--- src/rtl/nic3_pwr_seq_pkg.sv ---
// Shared types and helpers for the NIC3 slot power sequencer.
// State encodings are fixed because state_out exposes them for debug.
package nic3_pwr_seq_pkg;

    localparam int NUM_RAILS = 3;
    localparam int TMR_W     = 16;
    localparam int STEP_W    = 2;

    localparam logic [STEP_W-1:0]    LAST_STEP = STEP_W'(NUM_RAILS - 1);
    localparam logic [NUM_RAILS-1:0] RAIL0     = NUM_RAILS'(1);

    typedef enum logic [2:0] {
        ST_OFF       = 3'd0,
        ST_PG_WAIT   = 3'd1,
        ST_ON_DLY    = 3'd2,
        ST_PERST_DLY = 3'd3,
        ST_ON        = 3'd4,
        ST_OFF_SEQ   = 3'd5,
        ST_FAULT     = 3'd6
    } seq_state_e;

    // Rails go down in reverse order: clear only the highest enabled one.
    function automatic logic [NUM_RAILS-1:0] drop_top_rail(input logic [NUM_RAILS-1:0] en);
        logic [NUM_RAILS-1:0] r;
        logic                 done;
        r    = en;
        done = 1'b0;
        for (int i = NUM_RAILS - 1; i >= 0; i--) begin
            if (!done && r[i]) begin
                r[i] = 1'b0;
                done = 1'b1;
            end
        end
        return r;
    endfunction

    function automatic logic [STEP_W-1:0] lowest_set(input logic [NUM_RAILS-1:0] v);
        logic [STEP_W-1:0] idx;
        idx = '0;
        for (int i = NUM_RAILS - 1; i >= 0; i--) begin
            if (v[i]) idx = STEP_W'(i);
        end
        return idx;
    endfunction

endpackage

--- src/rtl/nic3_pwr_seq_timer.sv ---
// Shared step timer: down-counter reloaded on clear, expire flag set on terminal count.
// A load of D expires D clocks after the clear (D=0 behaves as 1).
module seq_step_timer
    import nic3_pwr_seq_pkg::*;
(
    input  logic             clk_in,
    input  logic             iRst_n,
    input  logic             clr_i,
    input  logic [TMR_W-1:0] load_i,
    output logic             expired_o
);

    logic [TMR_W-1:0] cnt_q, cnt_d;
    logic             exp_q, exp_d;

    always_comb begin
        cnt_d = cnt_q;
        exp_d = exp_q;
        if (clr_i) begin
            cnt_d = (load_i == '0) ? '0 : load_i - TMR_W'(1);
            exp_d = (load_i <= TMR_W'(1));
        end else begin
            if (cnt_q != '0) cnt_d = cnt_q - TMR_W'(1);
            exp_d = (cnt_q <= TMR_W'(1));
        end
    end

    always_ff @(posedge clk_in or negedge iRst_n) begin
        if (!iRst_n) begin
            cnt_q <= '0;
            exp_q <= 1'b0;
        end else begin
            cnt_q <= cnt_d;
            exp_q <= exp_d;
        end
    end

    assign expired_o = exp_q;

endmodule

--- src/rtl/nic3_pwr_seq.sv ---
// OCP NIC3 slot power sequencer: rail enables in order, power-good timeouts, PERST# release.
// Define NIC3_PWRSEQ_FAULT_LATCH_EN to make FAULT sticky until iRst_n.
//
// state     | meaning
// OFF       | all rails off, waiting for pwr_req
// PG_WAIT   | rail[step] enabled, waiting for its power-good
// ON_DLY    | settle delay before enabling the next rail
// PERST_DLY | all rails good, holding PERST# before release
// ON        | slot powered, PERST# released
// OFF_SEQ   | dropping enabled rails highest-first
// FAULT     | rails off, fault_step identifies the rail
module nic3_pwr_seq
    import nic3_pwr_seq_pkg::*;
#(
    parameter logic [TMR_W-1:0] T_PG_TMO    = 16'd2000,
    parameter logic [TMR_W-1:0] T_ON_DLY    = 16'd500,
    parameter logic [TMR_W-1:0] T_PERST_DLY = 16'd10000,
    parameter logic [TMR_W-1:0] T_OFF_DLY   = 16'd200
) (
    input  logic                 clk_in,
    input  logic                 iRst_n,
    input  logic                 pwr_req,
    input  logic [NUM_RAILS-1:0] pg_in,
    output logic [NUM_RAILS-1:0] en_out,
    output logic                 perst_n_out,
    output logic                 pwr_ok,
    output logic                 fault,
    output logic [STEP_W-1:0]    fault_step,
    output logic [2:0]           state_out
);

    seq_state_e           state_q, state_d;
    logic [STEP_W-1:0]    step_q, step_d, step_inc;
    logic [NUM_RAILS-1:0] en_q, en_d;
    logic [STEP_W-1:0]    fault_step_q, fault_step_d, fault_idx;
    logic                 perst_q, pwr_ok_q, fault_q;
    logic [NUM_RAILS-1:0] step_oh, chk_mask, lost;
    logic                 pg_cur, go_fault, go_down;
    logic                 tmr_clr, tmr_exp;
    logic [TMR_W-1:0]     tmr_load;

    // Rails below the current step are already good; in ON every rail is watched.
    assign step_oh  = RAIL0 << step_q;
    assign chk_mask = (state_q == ST_ON) ? '1 : (step_oh - RAIL0);
    assign lost     = chk_mask & ~pg_in;
    assign pg_cur   = |(pg_in & step_oh);
    assign step_inc = (step_q == LAST_STEP) ? step_q : step_q + STEP_W'(1);

    always_comb begin
        state_d      = state_q;
        step_d       = step_q;
        en_d         = en_q;
        fault_step_d = fault_step_q;
        fault_idx    = lowest_set(lost);
        go_fault     = 1'b0;
        go_down      = 1'b0;
        unique case (state_q)
            ST_OFF: begin
                if (pwr_req) begin
                    state_d = ST_PG_WAIT;
                    step_d  = '0;
                    en_d    = RAIL0;
                end
            end
            ST_PG_WAIT: begin
                if (|lost) begin
                    go_fault = 1'b1;
                end else if (!pg_cur && tmr_exp) begin
                    go_fault  = 1'b1;
                    fault_idx = step_q;
                end else if (!pwr_req) begin
                    go_down = 1'b1;
                end else if (pg_cur) begin
                    state_d = (step_q == LAST_STEP) ? ST_PERST_DLY : ST_ON_DLY;
                end
            end
            ST_ON_DLY: begin
                if (|lost) begin
                    go_fault = 1'b1;
                end else if (!pwr_req) begin
                    go_down = 1'b1;
                end else if (tmr_exp) begin
                    state_d = ST_PG_WAIT;
                    step_d  = step_inc;
                    en_d    = en_q | (RAIL0 << step_inc);
                end
            end
            ST_PERST_DLY: begin
                if (|lost)          go_fault = 1'b1;
                else if (!pwr_req)  go_down  = 1'b1;
                else if (tmr_exp)   state_d  = ST_ON;
            end
            ST_ON: begin
                if (|lost)          go_fault = 1'b1;
                else if (!pwr_req)  go_down  = 1'b1;
            end
            ST_OFF_SEQ: begin
                if (tmr_exp) begin
                    if (en_q == '0) state_d = ST_OFF;
                    else            en_d    = drop_top_rail(en_q);
                end
            end
            ST_FAULT: begin
`ifdef NIC3_PWRSEQ_FAULT_LATCH_EN
                state_d = ST_FAULT;
`else
                if (!pwr_req) state_d = ST_OFF;
`endif
            end
            default: begin
                state_d = ST_OFF;
                en_d    = '0;
            end
        endcase
        if (go_fault) begin
            state_d      = ST_FAULT;
            en_d         = '0;
            fault_step_d = fault_idx;
        end else if (go_down) begin
            state_d = ST_OFF_SEQ;
            en_d    = drop_top_rail(en_q);
        end
    end

    // Each rail drop in OFF_SEQ restarts the timer, as does any state or step change.
    assign tmr_clr = (state_d != state_q) || (step_d != step_q) || (en_d != en_q);

    always_comb begin
        tmr_load = '0;
        unique case (state_d)
            ST_PG_WAIT:   tmr_load = T_PG_TMO;
            ST_ON_DLY:    tmr_load = T_ON_DLY;
            ST_PERST_DLY: tmr_load = T_PERST_DLY;
            ST_OFF_SEQ:   tmr_load = T_OFF_DLY;
            default:      tmr_load = '0;
        endcase
    end

    seq_step_timer u_timer (
        .clk_in    (clk_in),
        .iRst_n    (iRst_n),
        .clr_i     (tmr_clr),
        .load_i    (tmr_load),
        .expired_o (tmr_exp)
    );

    always_ff @(posedge clk_in or negedge iRst_n) begin
        if (!iRst_n) begin
            state_q      <= ST_OFF;
            step_q       <= '0;
            en_q         <= '0;
            fault_step_q <= '0;
            perst_q      <= 1'b0;
            pwr_ok_q     <= 1'b0;
            fault_q      <= 1'b0;
        end else begin
            state_q      <= state_d;
            step_q       <= step_d;
            en_q         <= en_d;
            fault_step_q <= fault_step_d;
            perst_q      <= (state_d == ST_ON);
            pwr_ok_q     <= (state_d == ST_ON);
            fault_q      <= (state_d == ST_FAULT);
        end
    end

    assign en_out      = en_q;
    assign perst_n_out = perst_q;
    assign pwr_ok      = pwr_ok_q;
    assign fault       = fault_q;
    assign fault_step  = fault_step_q;
    assign state_out   = state_q;

endmodule

--- config.mk ---
export PLATFORM = asap7
export DESIGN_NAME = nic3_pwr_seq
export DESIGN_NICKNAME = d
export VERILOG_FILES = /design/src/rtl/nic3_pwr_seq_pkg.sv /design/src/rtl/nic3_pwr_seq_timer.sv /design/src/rtl/nic3_pwr_seq.sv
export SDC_FILE = /design/constraint.sdc
export NUM_CORES = 1
export LEC_CHECK = 0
export BUFFER_PORTS_ARGS = -buffer_cell BUFx4_ASAP7_75t_R
export CORE_UTILIZATION = 50
export CORNER = WC
export DETAILED_ROUTE_END_ITERATION = 8
export PLACE_DENSITY = 0.72
export SLEW_MARGIN = 20
export SYNTH_ARGS = -nofsm -noshare
export SYNTH_HDL_FRONTEND = slang
export SYNTH_SLANG_ARGS = --single-unit
--- constraint.sdc ---
# times in ps, capacitances in fF
create_clock -name clk_in -period 575 [get_ports clk_in]
set_input_delay 57.5 -clock clk_in [delete_from_list [all_inputs] [get_ports clk_in]]
set_output_delay 57.5 -clock clk_in [all_outputs]
set_load 5 [all_outputs]
==> impl_metrics.tcl, run 1 <==
set metrics [dict create \
    wl_um 699 \
    synth-seq-cells 29 \
    cts_max_level 2 \
    grt_use_total 0.08787 \
    r2r-start "state_out[1]" \
    io_buffers 16 \
    rsz0062_at_grt "yes" \
    finalSetupViolCount 17 \
    grt_max_degree 30 \
    fin_cells 417 \
    status "finished with violations" \
    hold_viol 0 \
    maxSlewHeadroom 0.6566 \
    clock_skew_ps 8.503 \
    fp.dieW_um 10.11 \
    viasPerCell 6.477 \
    coreArea_um2 63.00 \
    syn-cell-area_um2 32.85 \
    synth_warnings 1 \
    ant_nets 0 \
    fp-row-count 29 \
    required_ps 623 \
    synth.area.top_cells "DFFASRHQNx1 33%, AND3x1 5.9%, AO21x1 5.6%" \
    violations "setup timing" \
    cts_tree "built" \
    syn_to_final_growth_pct 30.62 \
    overflow 0 \
    syn_avg_cell_area_um2 0.1330 \
    fp.dieH_um 10.11 \
    dr.first_iter.drc_count 41 \
    cts-root-buf "BUFx2" \
    hpwl_um 553.5 \
    rr_worst_depth 11 \
    reg2reg_setup_slack_ps -60 \
    grt_pass1_vias 2513 \
    criticalPathCategory "reg -> reg" \
    final_util 0.6811 \
    routedWlPerCell_um 1.676 \
    io_pins 17 \
    use_m4 0.01703 \
    antenna_cells 0 \
    cp_max_fo 6 \
    synth.distinct_cells 42 \
    fillers 365 \
    cts_buffers 5 \
    yosysTopAreaCell "DFFASRHQNx1" \
    yosysTopAreaCellShare 0.3347 \
    cp-startpoint "state_out[1]" \
    end_kind "register" \
    fin_crit_ps 634.8 \
    cts_buffer_depth 2 \
    top_usage_layer "M3" \
    drive_gt1_frac 0.4513 \
    synth_ff_type "DFFASRHQNx1" \
    fmax_mhz 1575 \
    drv_slew 0 \
    start_util 0.5214 \
    place_congestion 0.5698 \
    clk_latency_ps 77 \
    post-route-period-util 1.104 \
    cap_violations 0 \
    worst_slack_ps -59.81 \
    cp-start-kind "register" \
    cts.sinks 29 \
    placed_cells 397 \
    worst_pin_slew_ps 109.9 \
    first_pass_iters 3 \
    postSynth.asyncResetShare 1.000 \
    grt_util_m3 0.2035 \
    netlist_instances 247 \
    worst_ep_arrival_time_ps 683 \
    route.vias.total 2701 \
    die-area_um2 102.1 \
    post-place-ws_ps -57.65 \
    ys_seq_area_frac 0.3347 \
    reg2reg_to "u_timer.cnt_q[13]" \
    nets 364 \
    m2_usage 0.1799 \
    min-delay-path-class "in -> async" \
    drc_errors 0 \
    grt_pass1_wl_um 1136 \
    clkTransAtPathRegs_ps 50 \
]
[cells in the mapped netlist (all sizes together) (8+ instances only)]
master      n
INV        23
AO21       23
OAI21       9
OA21        8
AND2       11
AND4       10
OA211       8
NAND2      15
BUF        18
OR3         9
AND3       22
NOR2       11
DFFASRHQN  29
XNOR2      10
[cell usage in the layout, fill, tap and decap left out, types with 3 or more instances in the layout]
cell type,n
AOI21x1,7
BUFx6f,6
OR4x1,4
NAND2x2,4
NOR2x1,11
BUFx2,67
TIEHIx1,29
OA21x2,8
INVx1,19
AOI211x1,5
OR3x1,9
OA211x2,8
XNOR2x2,10
AO21x2,3
BUFx4,16
DFFASRHQNx1,29
OR2x2,6
BUFx3,9
AND2x2,10
AND3x1,21
NAND2x1,12
AO21x1,20
AO32x1,4
OAI21x1,9
AND4x1,9
[flip-flops by register name, summed over array words and instances (netlist names)]
name and cells:
en_out 3, fault 1, fault_step 2, pwr_ok 1, state_out 3, step_q 2, u_timer.cnt_q 16, u_timer.expired_o 1
[kinds of logic after synthesis]
kind of cell,after synthesis,synth area share
AO/OA/AOI/OAI,74,0.2592
XOR/XNOR,11,0.05371
buffers and inverters,41,0.09321
flip-flops,29,0.3347
other,1,0.001332
AND/OR/NAND/NOR,91,0.2579
[per-layer routing]
metal  vias up  wire length, µm
M6           0                0
M7           -                0
M2        1480              237
M1        1066                -
M3         136              393
M4          19               50
M5           0               18
[critical path, stage by stage (launching register included)]
cell and delay, ps:
DFFASRHQNx1 133, NAND2x1 46, NOR2x1 25, OA211x2 58, AO21x2 51, BUFx6f 32, AO221x1 50, AO221x1 49
AOI211x1 34, BUFx3 50, AND4x1 50, AO21x2 28
[timing repair]
item / in CTS / in global routing
endpoints found under the hold margin: 29 / 0
hold buffers: 1 / 0
cloned: 1 / 0
setup buffers: 6 / 4
setup endpoints to repair: 17 / 17
gates resized for setup: 11 / 0
pin swaps: 11 / 13
[worst max path at each step]
stage                                   end  slack (ps)  cells past startpoint
after floorplan            u_timer.cnt_q[4]         -78                     11
after global placement    u_timer.cnt_q[13]         -57                     11
after detailed placement  u_timer.cnt_q[13]         -58                     11
after CTS                 u_timer.cnt_q[13]         -60                     11
after global routing      u_timer.cnt_q[13]         -76                     11
final                     u_timer.cnt_q[13]         -60                     11
[per-stage QoR]
step                hold WS, ps  area, µm²  TNS (ps)
finish                    11.20      42.91    -807.4
floorplan                 29.25      34.10     -1193
global route              11.07      42.91     -1101
global placement          84.64      40.72    -678.8
CTS                       11.54      42.62    -726.4
detailed placement        85.45      40.72    -730.9
[area by class of cell]
type / count / area, µm² / share of cell area
repair buffers: 93 / 7.815 / 0.1821
well taps: 58 / 1.691 / 0.03942
tie cells: 29 / 1.268 / 0.02956
clock buffers: 8 / 0.9185 / 0.02141
multi-input cells: 177 / 19.10 / 0.4451
inverters: 23 / 1.123 / 0.02616
flip-flops and latches: 29 / 10.99 / 0.2562
Power of run 1 is left out: the tool's default activity adds up to more than one toggle a clock period on the data nets, which glitch-free logic cannot reach.
==> run 2, diff against run 1 <==
--- a/config.mk
+++ b/config.mk
@@ -8,6 +8,7 @@
 export BUFFER_PORTS_ARGS = -buffer_cell BUFx4_ASAP7_75t_R
 export CORE_UTILIZATION = 50
 export CORNER = WC
+export CTS_BUF_LIST = BUFx4_ASAP7_75t_R BUFx8_ASAP7_75t_R
 export DETAILED_ROUTE_END_ITERATION = 8
 export PLACE_DENSITY = 0.72
 export SLEW_MARGIN = 20
==> run 2 against run 1 <==
Worst hold slack improved by 1.5 ps; critical path depth increased by 2; final area grew 0.10%; maximum frequency grew 0.43%; non-clock buffer count unchanged; largest cell class unchanged; the run still ends with setup timing unresolved; critical path type unchanged.
==> impl_metrics.tcl, run 2 (synthesis results as in run 1) <==
set metrics [dict create \
    drive_gt1_frac 0.4596 \
    fp.dieH_um 10.11 \
    first_pass_iters 4 \
    ant_nets 0 \
    io_pins 17 \
    fillers 368 \
    dr.first_iter.drc_count 53 \
    worst_pin_slew_ps 108.7 \
    grt_use_total 0.08808 \
    final_area_um2 42.95 \
    min-delay-path-class "in -> async" \
    grt_pass1_wl_um 1138 \
    violations "setup timing" \
    p_per_area_nw_per_um2 12760 \
    cts_buffers 5 \
    worst_ep_arrival_time_ps 682 \
    coreArea_um2 63.00 \
    most-common-layout-cells "59 x BUFx2, 29 x DFFASRHQNx1, 29 x TIEHIx1, 21 x BUFx4, 20 x AND3x1" \
    clk_latency_ps 79 \
    route.vias.total 2714 \
    grt_pass1_vias 2531 \
    clock_skew_ps 5.571 \
    hpwl_um 553.5 \
    criticalPathCategory "reg -> reg" \
    cts_max_level 2 \
    required_ps 624 \
    cts-root-buf "BUFx4" \
    place_congestion 0.5698 \
    cts.sinks 29 \
    rsz0062_at_grt "yes" \
    dpl-instance-area_um2 40.72 \
    rr_worst_depth 13 \
    drv_slew 0 \
    hold_viol 0 \
    final_common_cell "BUFx2" \
    fp.dieW_um 10.11 \
    end_kind "register" \
    final_util 0.6818 \
    cap_violations 0 \
    finalSetupViolCount 17 \
    top_register "u_timer.cnt_q" \
    drc_errors 0 \
    die-area_um2 102.1 \
    cts_tree "built" \
    cp-startpoint "step_q[1]" \
    largest_reg_flops 16 \
    start_util 0.5214 \
    viasPerCell 6.508 \
    fp-row-count 29 \
    reg2reg_setup_slack_ps -57 \
    reg2reg_to "u_timer.cnt_q[13]" \
    fmax_mhz 1582 \
    antenna_cells 0 \
    multi_input_area_um2 19.03 \
    r2r-start "step_q[1]" \
    sequential_cell_area_um2 10.99 \
    overflow 0 \
    clkTransAtPathRegs_ps 32 \
    nets 364 \
    cp-endpoint "u_timer.cnt_q[13]" \
    grt_max_degree 30 \
    wl_um 703 \
    syn_to_final_growth_pct 30.76 \
    post-route-period-util 1.099 \
    worst_slack_ps -57.11 \
    routedWlPerCell_um 1.686 \
    cp-start-kind "register" \
    status "finished with violations" \
    cts_buffer_depth 2 \
    io_buffers 16 \
    maxSlewHeadroom 0.6604 \
    leakagePower_nw 494.2 \
    ir_drop_uv 3286 \
    cp_max_fo 7 \
    fin_crit_ps 632.1 \
]
-- run 2: what timing repair did --
action,in CTS,in global routing
cloned,2,0
endpoints found under the setup margin,17,17
endpoints found under the hold margin,29,0
gates resized for setup,9,4
pin swaps,8,9
hold buffers,1,0
setup buffers,7,2
-- run 2: report_power, final --
part / leakage [nW] / internal, mW / switching, mW / total [mW]
combinational: 419 / 0.221 / 0.207 / 0.429
clock: 15.6 / 0.0217 / 0.0170 / 0.0387
sequential: 59.7 / 0.0661 / 0.0145 / 0.0806
total: 494 / 0.309 / 0.238 / 0.548
-- run 2: metrics by stage --
| stage | std cells | TNS (ps) | setup WS, ps | hold slack (ps) | total power, mW |
|---|---|---|---|---|---|
| finish | 417 | -760.4 | -57.11 | 12.75 | 0.5481 |
| CTS | 415 | -722.5 | -53.01 | 15.04 | 0.5375 |
| global placement | 397 | -678.8 | -57.45 | 84.64 | 0.4682 |
| detailed placement | 397 | -730.9 | -57.65 | 85.45 | 0.4718 |
| global route | 417 | -1017 | -72.28 | 15.64 | 0.5677 |
| floorplan | 275 | -1193 | -77.91 | 29.25 | 0.3964 |
-- run 2: critical path: stages (launching register included) --
cell and delay, ps:
DFFASRHQNx1 98, BUFx6f 39, NAND2x2 13, OA211x2 56, BUFx3 31, OR3x1 43, OA21x2 37, OR4x1 64
OAI21x1 39, INVx4 16, AOI211x1 32, BUFx3 51, AND4x1 52, AO21x2 27
-- run 2: cell type report --
cell class	count	area share
multi-input cells	177	0.4430
flip-flops and latches	29	0.2559
repair buffers	93	0.1843
well taps	58	0.03938
tie cells	29	0.02953
inverters	23	0.02648
clock buffers	7	0.02003
clock inverters	1	0.001358
-- run 2: worst min-delay path by stage --
stage                       from        end  slack, ps  cells past startpoint
after floorplan           iRst_n  en_out[0]         29                      0
after global placement    iRst_n  step_q[1]         85                      1
after detailed placement  iRst_n  step_q[1]         85                      1
after CTS                 iRst_n  step_q[1]         15                      2
after global routing      iRst_n  step_q[1]         16                      2
final                     iRst_n  step_q[1]         13                      2
-- run 2: metal layers --
metal  global-route usage  wire (µm)  vias to the layer above
M7                      0          0                        -
M2                 0.1810        238                     1480
M4                0.01825         54                       18
M6                      0          0                        0
M1                      -          -                     1066
M3                 0.2026        393                      150
M5                0.02113         17                        0
Note: power is estimated with default switching activity, not from simulation.
==> run 3, diff against run 2 <==
--- a/config.mk
+++ b/config.mk
@@ -6,6 +6,7 @@
 export NUM_CORES = 1
 export LEC_CHECK = 0
 export BUFFER_PORTS_ARGS = -buffer_cell BUFx4_ASAP7_75t_R
+export CORE_ASPECT_RATIO = 0.9
 export CORE_UTILIZATION = 50
 export CORNER = WC
 export CTS_BUF_LIST = BUFx4_ASAP7_75t_R BUFx8_ASAP7_75t_R
==> constraint.sdc (replaced) <==
# times in ps, capacitances in fF
create_clock -name clk_in -period 524 [get_ports clk_in]
set_input_delay 52.4 -clock clk_in [delete_from_list [all_inputs] [get_ports clk_in]]
set_output_delay 52.4 -clock clk_in [all_outputs]
set_load 5 [all_outputs]
==> run 3 against run 2 <==
The flow still finishes with violations (setup timing); die area is essentially flat; setup slack lost 46 ps; largest cell class unchanged; via count grew 3.2%; cell count grew 3.6%; global-route usage shrank 0.17 points; first-iteration DRC count shrank 25%; maximum frequency grew 0.77%.
==> impl_metrics.tcl, run 3 (synthesis results as in run 1) <==
set metrics [dict create \
    fillers 363 \
    syn_to_final_growth_pct 33.82 \
    worst_slack_ps -103.3 \
    grt_max_degree 30 \
    fp-row-count 28 \
    min-delay-path-class "in -> async" \
    rsz0062_at_grt "yes" \
    finalSetupViolCount 18 \
    maxSlewHeadroom 0.6719 \
    fin_crit_ps 627.3 \
    cts_buffer_depth 2 \
    start_util 0.5125 \
    drc_errors 0 \
    wl_um 692 \
    power.internal_mw 0.3532 \
    seqPwrFrac 0.143 \
    worst_ep_arrival_time_ps 677 \
    p_per_area_nw_per_um2 14030 \
    io_pins 17 \
    ant_nets 0 \
    top_register "u_timer.cnt_q" \
    pwr-share-comb 0.790 \
    use_m4 0.02696 \
    dr.first_iter.drc_count 40 \
    grt_use_total 0.08638 \
    top_usage_layer "M2" \
    place_congestion 0.5669 \
    nets 381 \
    clk_latency_ps 77 \
    viasPerCell 6.481 \
    cp-start-kind "register" \
    status "finished with violations" \
    slowest_delay_ps 124 \
    io_buffers 16 \
    ir_drop_uv 4231 \
    final_common_cell "BUFx2" \
    cap_violations 0 \
    route.vias.total 2800 \
    end_kind "register" \
    grt_util_m3 0.1728 \
    cts.sinks 29 \
    post-place-ws_ps -114.3 \
    coreArea_um2 64.09 \
    power.share.clock 0.067 \
    first_pass_iters 3 \
    sequential_cell_area_um2 10.99 \
    leakagePower_nw 509.7 \
    drv_slew 0 \
    overflow 0 \
    fp.dieH_um 9.689 \
    tns_ps -1612 \
    drive_gt1_frac 0.4761 \
    hold_viol 0 \
    antenna_cells 0 \
    criticalPathCategory "reg -> reg" \
    die-area_um2 102.2 \
    required_ps 574 \
    fmax_mhz 1594 \
    post-route-period-util 1.197 \
    power_mw 0.6166 \
    cts_max_level 2 \
    final_util 0.6859 \
    worst_pin_slew_ps 105.0 \
    cp_slowest_cell "DFFASRHQNx1" \
    largest_reg_flops 16 \
    grt_pass1_wl_um 1114 \
    multi_input_area_um2 18.95 \
    fp.dieW_um 10.54 \
    most-common-layout-cells "74 x BUFx2, 29 x DFFASRHQNx1, 29 x TIEHIx1, 21 x AND3x1, 21 x BUFx4" \
    routedWlPerCell_um 1.602 \
    violations "setup timing" \
    grt_pass1_vias 2476 \
    clkTransAtPathRegs_ps 30 \
    hpwl_um 549.5 \
    cts-root-buf "BUFx4" \
    switching_power_mw 0.2629 \
    swShare 0.4263 \
    cp_max_fo 6 \
    clock_skew_ps 5.181 \
    cts_buffers 5 \
    m2_usage 0.2012 \
    cts_tree "built" \
    path_cells "NAND2x1 -> NOR2x1 -> OA211x2 -> AO21x2 -> BUFx3 -> AO221x1 -> AO221x1 -> AOI211x1 -> BUFx6f -> AND4x1 -> AO21x2" \
    hold_slack_ps 12.86 \
]
-- run 3: cell type report --
| class | count | area share |
|---|---|---|
| multi-input combinational | 177 | 0.4312 |
| clock inverter | 1 | 0.001327 |
| inverter | 23 | 0.02554 |
| sequential | 29 | 0.2501 |
| tap | 56 | 0.03715 |
| timing repair buffer | 110 | 0.2063 |
| clock buffer | 7 | 0.01957 |
| tie | 29 | 0.02886 |
-- run 3: worst paths after layout --
| kind | from | to | slack [ps] | cells past startpoint |
|---|---|---|---|---|
| setup / recovery | state_out[1] | u_timer.cnt_q[9] | -103 | 11 |
| max in group asynchronous | iRst_n | fault | 480 | 2 |
| hold / removal | iRst_n | u_timer.cnt_q[6] | 13 | 2 |
| min in group clk_in | u_timer.cnt_q[15] | u_timer.cnt_q[15] | 91 | 1 |
| hold reg to reg | u_timer.cnt_q[15] | u_timer.cnt_q[15] | 91 | 1 |
| setup reg to reg | state_out[1] | u_timer.cnt_q[9] | -103 | 11 |
-- run 3: stage by stage --
| stage | instance area, µm² | instances |
|---|---|---|
| 3_5_place_dp | 41.98 | 414 |
| 3_3_place_gp | 41.98 | 414 |
| 5_1_grt | 43.96 | 432 |
| 6_report | 43.96 | 432 |
| 4_1_cts | 43.49 | 428 |
| 2_1_floorplan | 34.10 | 275 |
-- run 3: routing by layer --
metal	up-vias	part of all wire	wire [µm]
M6	0	0	0
M5	0	0.014	10
M2	1503	0.39	272
M4	16	0.12	81
M7	-	0	0
M1	1100	-	-
M3	181	0.47	328
-- run 3: power by group through the flow --
stage | clock network, mW | logic (mW) | registers, mW
after floorplan | 0 | 0.347 | 0.0880
after global placement | 0 | 0.448 | 0.0886
after detailed placement | 0 | 0.451 | 0.0891
after CTS | 0.0417 | 0.465 | 0.0881
after global routing | 0.0433 | 0.506 | 0.0891
final | 0.0414 | 0.487 | 0.0881
-- run 3: worst max-delay path: cells and delay by family, from the launching register on --
kind	cells	cell delay, ps
compound gates	6	280
flops	1	124
simple gates	3	116
buf+inv	2	77
-- run 3: timing repair --
| action | 4_1_cts | 5_1_grt |
|---|---|---|
| endpoints found under the setup margin | 18 | 19 |
| pin swaps | 4 | 13 |
| gates resized for setup | 7 | 6 |
| endpoints found under the hold margin | 29 | 0 |
| gates cloned | 0 | 1 |
| hold buffers | 1 | 0 |
| setup buffers | 5 | 3 |
